--- src/rtl/uart_tx_arbiter_if.sv ---
// Byte-stream bus between NREQ requesters, the arbiter and the UART TX byte input.
// master = requester/UART side, slave = arbiter side.
interface uart_tx_arbiter_if #(
  parameter int NREQ   = 4,
  parameter int DATA_W = 8
);
  logic [NREQ-1:0]        req_valid;
  logic [NREQ*DATA_W-1:0] req_data;
  logic [NREQ-1:0]        req_last;
  logic [NREQ-1:0]        req_ready;
  logic                   tx_valid;
  logic [DATA_W-1:0]      tx_data;
  logic                   tx_ready;

  modport master (
    output req_valid, req_data, req_last, tx_ready,
    input  req_ready, tx_valid, tx_data
  );

  modport slave (
    input  req_valid, req_data, req_last, tx_ready,
    output req_ready, tx_valid, tx_data
  );
endinterface

--- src/rtl/uart_tx_arbiter.sv ---
// Round-robin UART TX sharer with per-message grant locking and an idle watchdog.
// Define UART_ARB_PRIO0_EN to give requester 0 absolute priority at each IDLE decision.
module uart_tx_arbiter #(
  parameter  int NREQ    = 4,
  parameter  int DATA_W  = 8,
  parameter  int TIMEOUT = 255,
  localparam int GW      = $clog2(NREQ)
) (
  input  logic                  clk,
  input  logic                  resetn,
  input  logic                  enable,
  uart_tx_arbiter_if.slave      bus,
  output logic [GW-1:0]         grant_id,
  output logic                  busy,
  output logic                  abort
);

  localparam int CW = (TIMEOUT > 0) ? $clog2(TIMEOUT + 1) : 1;

  typedef enum logic {IDLE, XFER} state_t;

  state_t            state_q, state_d;
  logic [GW-1:0]     ptr_q, ptr_d;
  logic [GW-1:0]     grant_q, grant_d;
  logic [CW-1:0]     idle_q, idle_d;
  logic [GW:0]       pick;
  logic              tx_valid;
  logic [NREQ-1:0]   req_ready;
  logic              timeout_hit;

  // Returns {found, index}: first valid requester after p, wrapping modulo NREQ.
  function automatic logic [GW:0] rr_pick(input logic [GW-1:0] p, input logic [NREQ-1:0] v);
    logic [GW:0]   r;
    logic [GW-1:0] c;
    r = {1'b0, p};
    for (int k = NREQ; k >= 1; k--) begin
      c = GW'((int'(p) + k) % NREQ);
      if (v[c]) r = {1'b1, c};
    end
    return r;
  endfunction

  assign pick        = rr_pick(ptr_q, bus.req_valid);
  assign timeout_hit = (TIMEOUT > 0) && (idle_q == CW'(TIMEOUT));

`ifdef UART_ARB_PRIO0_EN
  logic prio_q, prio_d;
`endif

  always_comb begin
    state_d   = state_q;
    ptr_d     = ptr_q;
    grant_d   = grant_q;
    idle_d    = '0;
    abort     = 1'b0;
    tx_valid  = 1'b0;
    req_ready = '0;
`ifdef UART_ARB_PRIO0_EN
    prio_d    = prio_q;
`endif
    case (state_q)
      IDLE: begin
`ifdef UART_ARB_PRIO0_EN
        if (enable && bus.req_valid[0]) begin
          grant_d = '0;
          prio_d  = 1'b1;
          state_d = XFER;
        end else if (enable && pick[GW]) begin
          grant_d = pick[GW-1:0];
          prio_d  = 1'b0;
          state_d = XFER;
        end
`else
        if (enable && pick[GW]) begin
          grant_d = pick[GW-1:0];
          state_d = XFER;
        end
`endif
      end
      XFER: begin
        // The watchdog outranks a valid that shows up on the expiry cycle.
        if (timeout_hit) begin
          abort   = 1'b1;
          ptr_d   = grant_q;
          state_d = IDLE;
        end else begin
          tx_valid           = bus.req_valid[grant_q];
          req_ready[grant_q] = bus.tx_ready;
          if (tx_valid && bus.tx_ready && bus.req_last[grant_q]) begin
`ifdef UART_ARB_PRIO0_EN
            if (!prio_q) ptr_d = grant_q;
`else
            ptr_d = grant_q;
`endif
            state_d = IDLE;
          end
          if (!tx_valid && (TIMEOUT > 0)) idle_d = idle_q + 1'b1;
        end
      end
      default: state_d = IDLE;
    endcase
  end

  always_ff @(posedge clk or negedge resetn) begin
    if (!resetn) begin
      state_q <= IDLE;
      ptr_q   <= GW'(NREQ - 1);
      grant_q <= '0;
      idle_q  <= '0;
    end else begin
      state_q <= state_d;
      ptr_q   <= ptr_d;
      grant_q <= grant_d;
      idle_q  <= idle_d;
    end
  end

`ifdef UART_ARB_PRIO0_EN
  always_ff @(posedge clk or negedge resetn) begin
    if (!resetn) prio_q <= 1'b0;
    else         prio_q <= prio_d;
  end
`endif

  assign bus.tx_valid  = tx_valid;
  assign bus.req_ready = req_ready;
  assign bus.tx_data   = bus.req_data[grant_q*DATA_W +: DATA_W];
  assign grant_id      = grant_q;
  assign busy          = (state_q == XFER);

endmodule

--- src/flat_wrapper.sv ---
// flat-port wrapper written by rule: the top's interface ports become plain ports
module uart_tx_arbiter_flat 
#(
  parameter  int NREQ    = 4,
  parameter  int DATA_W  = 8,
  parameter  int TIMEOUT = 255,
  localparam int GW      = $clog2(NREQ)
)
  (clk, resetn, enable, grant_id, busy, abort, bus_req_valid, bus_req_data, bus_req_last, bus_tx_ready, bus_req_ready, bus_tx_valid, bus_tx_data);
  uart_tx_arbiter_if #(.NREQ(NREQ), .DATA_W(DATA_W)) bus_i ();
  input  logic clk;
  input  logic resetn;
  input  logic enable;
  output logic [GW-1:0] grant_id;
  output logic busy;
  output logic abort;
  input wire logic [$bits(bus_i.req_valid)-1:0] bus_req_valid;
  input wire logic [$bits(bus_i.req_data)-1:0] bus_req_data;
  input wire logic [$bits(bus_i.req_last)-1:0] bus_req_last;
  input wire logic [$bits(bus_i.tx_ready)-1:0] bus_tx_ready;
  output wire logic [$bits(bus_i.req_ready)-1:0] bus_req_ready;
  output wire logic [$bits(bus_i.tx_valid)-1:0] bus_tx_valid;
  output wire logic [$bits(bus_i.tx_data)-1:0] bus_tx_data;
  assign bus_i.req_valid = bus_req_valid;
  assign bus_i.req_data = bus_req_data;
  assign bus_i.req_last = bus_req_last;
  assign bus_i.tx_ready = bus_tx_ready;
  assign bus_req_ready = bus_i.req_ready;
  assign bus_tx_valid = bus_i.tx_valid;
  assign bus_tx_data = bus_i.tx_data;
  uart_tx_arbiter #(.NREQ(NREQ), .DATA_W(DATA_W), .TIMEOUT(TIMEOUT)) u_core (.clk(clk), .resetn(resetn), .enable(enable), .bus(bus_i), .grant_id(grant_id), .busy(busy), .abort(abort));
endmodule
--- config.mk ---
export PLATFORM = asap7
export DESIGN_NAME = uart_tx_arbiter_flat
export DESIGN_NICKNAME = d
export VERILOG_FILES = /design/src/rtl/uart_tx_arbiter_if.sv /design/src/rtl/uart_tx_arbiter.sv /design/src/flat_wrapper.sv
export SDC_FILE = /design/constraint.sdc
export NUM_CORES = 1
export LEC_CHECK = 0
export BUFFER_PORTS_ARGS = -buffer_cell BUFx2_ASAP7_75t_R
export CAP_MARGIN = 10
export CORE_MARGIN = 1.5
export CORE_UTILIZATION = 49
export CORNER = WC
export DETAILED_ROUTE_END_ITERATION = 10
export PLACE_DENSITY_LB_ADDON = 0.05
export SLEW_MARGIN = 10
export SYNTH_ARGS = -nofsm -noshare
export SYNTH_HDL_FRONTEND = slang
export SYNTH_SLANG_ARGS = --single-unit
--- constraint.sdc ---
# times in ps, capacitances in fF
create_clock -name clk -period 574 [get_ports clk]
set_input_delay 57.4 -clock clk [delete_from_list [all_inputs] [get_ports clk]]
set_output_delay 57.4 -clock clk [all_outputs]
set_load 1 [all_outputs]
==> results of run 1 <==
## per-stage QoR
step / std cells / setup slack, ps / util (%)
floorplan: 155 / 145 / -
global placement: 252 / 102 / 68.7
detailed placement: 252 / 93.2 / 68.7
CTS: 257 / 15.7 / 70.2
global route: 257 / 1.46 / 70.2
finish: 257 / 15.0 / 70.2
## state kept, by name, indices dropped and copies added (netlist names)
signal           flops
u_core.grant_id      2
u_core.idle_q        8
u_core.busy          1
u_core.ptr_q         2
## cell families (layout without fill, tap and decap cells)
| group | count (synthesis) | in the layout |
|---|---|---|
| AOI/OAI and AO/OA | 47 | 47 |
| xor gates and xnor gates | 3 | 3 |
| buffers and inverters | 19 | 79 |
| DFF | 13 | 13 |
| other | 1 | 13 |
| and+or+nand+nor | 60 | 60 |
## worst max-delay path: stages, from the launching register on
cell         delay, ps
DFFASRHQNx1        124
OR4x2               92
OR5x1              109
AND2x4              51
AND2x2              32
BUFx2               30
## where the power goes
group	leakage, nW	total [W]	internal (W)	switching [W]
clock	7.07	0.0000169	0.00000987	0.00000703
sequential	28.2	0.0000356	0.0000245	0.0000111
combinational	221	0.000113	0.0000665	0.0000461
## synth_stat cells, drive strengths merged
library cell / instances / share of area [%]
AO21: 19 / 9.6
OAI21: 4 / 2.7
NOR2: 5 / 2.5
AND3: 4 / 2.1
BUF: 9 / 4.7
OR5: 2 / 1.3
AO222: 1 / 1.0
OA21: 15 / 8.8
TIEHI: 1 / 0.25
OA211: 4 / 2.7
OR3: 3 / 1.5
NAND2: 7 / 3.5
OR4: 2 / 1.3
DFFASRHQN: 13 / 28
AOI21: 1 / 0.67
AND2: 24 / 12
INV: 10 / 2.5
AO211: 2 / 2.7
NAND3: 1 / 0.93
XOR2: 3 / 2.8
OR2: 8 / 4.0
AO32: 1 / 0.67
AND4: 4 / 2.7
## routing by layer
layer | share of wire [%] | up-vias | global-route usage [%]
M5 | 8.9 | 0 | 3.10
M7 | 0 | - | 0
M2 | 31 | 747 | 11.6
M3 | 47 | 117 | 13.3
M4 | 13 | 45 | 4.27
M6 | 0 | 0 | 0
M1 | - | 623 | -
## layout make-up
cell class	count	area (um^2)
Clock buffer	4	0.423
Timing Repair Buffer	65	4.74
Multi-Input combinational cell	110	11.1
Inverter	10	0.437
Fill cell	203	9.96
Tap cell	42	1.22
Sequential cell	13	4.93
Tie cell	13	0.569
## worst paths after layout
check,startpoint,end,slack [ps],depth (start not counted)
worst max-delay path,u_core.idle_q[0]$_DFF_PN0_,bus_tx_valid,15,5
min in group clk,enable,u_core.grant_id[0]$_DFFE_PN0P_,45,3
max in group asynchronous,resetn,u_core.ptr_q[0]$_DFFE_PN1P_,496,2
worst min-delay path,resetn,u_core.idle_q[4]$_DFF_PN0_,16,2
worst max register to register,u_core.grant_id[0]$_DFFE_PN0P_,u_core.ptr_q[1]$_DFFE_PN1P_,107,5
worst min register to register,u_core.idle_q[3]$_DFF_PN0_,u_core.idle_q[3]$_DFF_PN0_,103,2
==> impl_metrics.ini, run 1 <==
[status]
status = finished clean

[route]
postRouteAntennaNets = 0
m4_length_um = 56
wire_per_inst_um = 1.67
dr_total_vias = 1532
routed_wl_um = 428
drtIter0Drc = 22
dr.pass1.iters = 3
dr_wl_m3_um = 200
via_per_inst = 5.96
drc = 0
wl_m2_um = 133

[layout]
antenna_cells = 0
syn2layout_area_growth_pct = 35.2
drive_gt1_share_pct = 61.4
layout_common_cells = 68 x BUFx2, 23 x AND2x2, 19 x AO21x1
final_common_cell = BUFx2
design_area_um2 = 23.4
nets = 260

[timing]
report.final.slew_viol_count = 0
fin_crit_sh_pct = 97.4
tightest_slew_ps = 220
fin_worst_skew_ps = 6.33
hold_violations = 0
fin_setup_tns_ps = 0
max_slew_margin_pct = 31.1
rsz0062_at_grt = false
fmax_mhz = 1790
period_minus_slack_ps = 559
whs_ps = 15.8
setup_viol = 0

[synthesis]
netlist_area_um2 = 17.3
ys_seq_area_share_pct = 28.5
synthAdderAreaFrac_pct = 0
ys_types = 28
synth_comb_area_leader = simple AND/OR/NAND/NOR gates
synth_simple_gate_area_share_pct = 32.4
syn_inst = 143
ys_warn_count = 1
avgSynthCellArea_um2 = 0.121
synth_xor_area_share_pct = 2.78
synth-seq-cells = 13
synth_compound_area_share_pct = 28.9

[clock_tree]
hold_buffers = 1
htreeDepth = 1
cts_buffers = 3
path_clk_slew_ps = 41
cts_resized = 0
cts_setup_buffers = 0
cts_tree = done
cts_root_buffer = BUFx2
cts.sinks = 13
clockBufferDepth = 2
insertion_delay_ps = 62

[critical_path]
cp-start-kind = register
crit_type = reg2out
critical_path_required_ps = 517
cp_max_fo = 7
worstPathArrival_ps = 502
endpoint_kind = output port

[pwr]
powerDensity_mw_per_mm2 = 7060
p_leak_nw = 256
power_w = 0.000165
vdd_ir_drop_max_uv = 5360

[floorplan]
die_area_um2 = 80.0
initial_core_util_pct = 51.9
coreArea_um2 = 33.4
dieHeight_um = 8.95
row_count = 21
die-width_um = 8.95
ios = 61

[global_route]
grt_pass1_vias = 1551
grt_pass1_wl_um = 682
grt.overflow.total = 0
grt_max_degree = 20
gr-usage-all-layers_pct = 6.56

[flow_run]
drv_cap = 0

[place]
gp_congestion = 0.509
portBuffers = 60
hpwlAfterDp_um = 369
placed_cell_area_um2 = 22.9

[hold_path]
hold_path_class = in2async
Note: power is estimated with default switching activity, not from simulation.
==> inputs of run 2 (changes only) <==
CORE_ASPECT_RATIO = 1.4   (was unset)
==> run 2 against run 1 <==
- first-iteration DRC count unchanged
- worst setup slack gained 7.0 ps
- clock power fell by 30%
- die area increased by 0.62%
- largest power group unchanged
==> impl_metrics.ini, run 2 (synthesis gave the netlist of run 1 again) <==
[status]
status = finished clean

[global_route]
grt_pass1_wl_um = 688
grt_pass1_vias = 1601
grt_max_degree = 21
gr-usage-all-layers_pct = 6.41
grt.overflow.total = 0

[clock_tree]
cts.sinks = 13
cts_buffers = 3
clockBufferDepth = 2
cts_resized = 0
cts_root_buffer = BUFx2
path_clk_slew_ps = 35
insertion_delay_ps = 60
cts_tree = done
htreeDepth = 1
cts_setup_buffers = 0
hold_buffers = 1

[route]
drtIter0Drc = 22
routed_wl_um = 416
dr_total_vias = 1538
postRouteAntennaNets = 0
via_per_inst = 5.83
wire_per_inst_um = 1.58
dr.pass1.iters = 2
drc = 0

[place]
gp_congestion = 0.547
portBuffers = 60
placed_cells = 259
hpwlAfterDp_um = 362
placed_cell_area_um2 = 23.1

[pwr]
p_leak_nw = 251
power_w = 0.000159
vdd_ir_drop_max_uv = 2880
powerDensity_mw_per_mm2 = 6790

[critical_path]
crit_type = reg2out
cpPeakStageDelay_ps = 120
cp_cell_sequence = OR4x2, OR5x1, AND2x4, AND4x2, BUFx2
worstPathArrival_ps = 495
cp_max_fo = 7
cp-start-kind = register
endpoint_kind = output port
critical_path_required_ps = 517
crit_slowest_cell = DFFASRHQNx1

[layout]
syn2layout_area_growth_pct = 35.4
fillCellCount = 199
nets = 259
design_area_um2 = 23.4
layout.cells.non_filler = 264
largest_reg_flops = 8
largest-register = u_core.idle_q
ff_latch_area_um2 = 4.93
multiInputGateArea_um2 = 11.1
drive_gt1_share_pct = 61.2
antenna_cells = 0
layout_common_cells = 68 x BUFx2, 23 x AND2x2, 19 x AO21x1
final_common_cell = BUFx2
final_core_util_pct = 69.9

[floorplan]
coreArea_um2 = 33.5
dieHeight_um = 10.0
initial_core_util_pct = 51.7
die_area_um2 = 80.5
row_count = 25
ios = 61
die-width_um = 8.02

[flow_run]
drv_cap = 0

[timing]
fin_setup_tns_ps = 0
hold_violations = 0
period_minus_slack_ps = 552
fin_crit_sh_pct = 96.2
fin_worst_skew_ps = 4.27
fmax_mhz = 1810
report.final.slew_viol_count = 0
max_slew_margin_pct = 36.5
setup_viol = 0
tightest_slew_ps = 203
rsz0062_at_grt = false

[hold_path]
hold_path_class = in2async
-- run 2: cell types whose count changed in the layout (fill, tap and decap cells not counted) --
cell	previous run	this run
BUFx10	1	0
-- run 2: path summary, 6_finish.rpt --
kind	from	to	slack [ps]	cells past startpoint
worst max-delay path	u_core.idle_q[0]$_DFF_PN0_	bus_req_ready[0]	22	5
worst min-delay path	resetn	u_core.grant_id[0]$_DFFE_PN0P_	20	2
worst max register to register	u_core.grant_id[1]$_DFFE_PN0P_	u_core.ptr_q[1]$_DFFE_PN1P_	105	5
worst min register to register	u_core.idle_q[3]$_DFF_PN0_	u_core.idle_q[3]$_DFF_PN0_	104	2
max in group asynchronous	resetn	u_core.ptr_q[1]$_DFFE_PN1P_	497	2
min in group clk	enable	u_core.grant_id[0]$_DFFE_PN0P_	44	3
-- run 2: where the power goes --
group	total [W]	switching, W	leakage (nW)	internal (W)
Combinational	0.000111	0.0000451	219	0.0000659
Clock	0.0000118	0.00000633	3.77	0.00000549
Sequential	0.0000362	0.0000117	28.2	0.0000245
Total	0.000159	0.0000632	251	0.0000958
-- run 2: final cells by class --
cell class | count | share of cell area, %
Sequential cell | 13 | 21.0
Tie cell | 13 | 2.43
Tap cell | 50 | 6.22
Clock buffer | 4 | 1.24
Inverter | 10 | 1.87
Timing Repair Buffer | 64 | 19.9
Multi-Input combinational cell | 110 | 47.3
-- run 2: critical path, delay by kind of cell, from the launching register on --
kind	cells	cell delay, ps
buf+inv	1	31
simple gates	4	282
flops	1	120
-- run 2: through the flow --
step                      hold WS (ps)  worst slack (ps)
after CTS                         20.4              22.4
after global routing              21.5              8.97
final                             19.9              21.9
after detailed placement          71.9              94.1
after floorplan                   14.6               145
after global placement            71.5               101
-- run 2: routing by layer --
metal	wire length, um	global-route usage, %
M6	0	0
M7	0	0
M3	192	12.9
M2	132	10.5
M5	32	3.64
M4	59	4.42
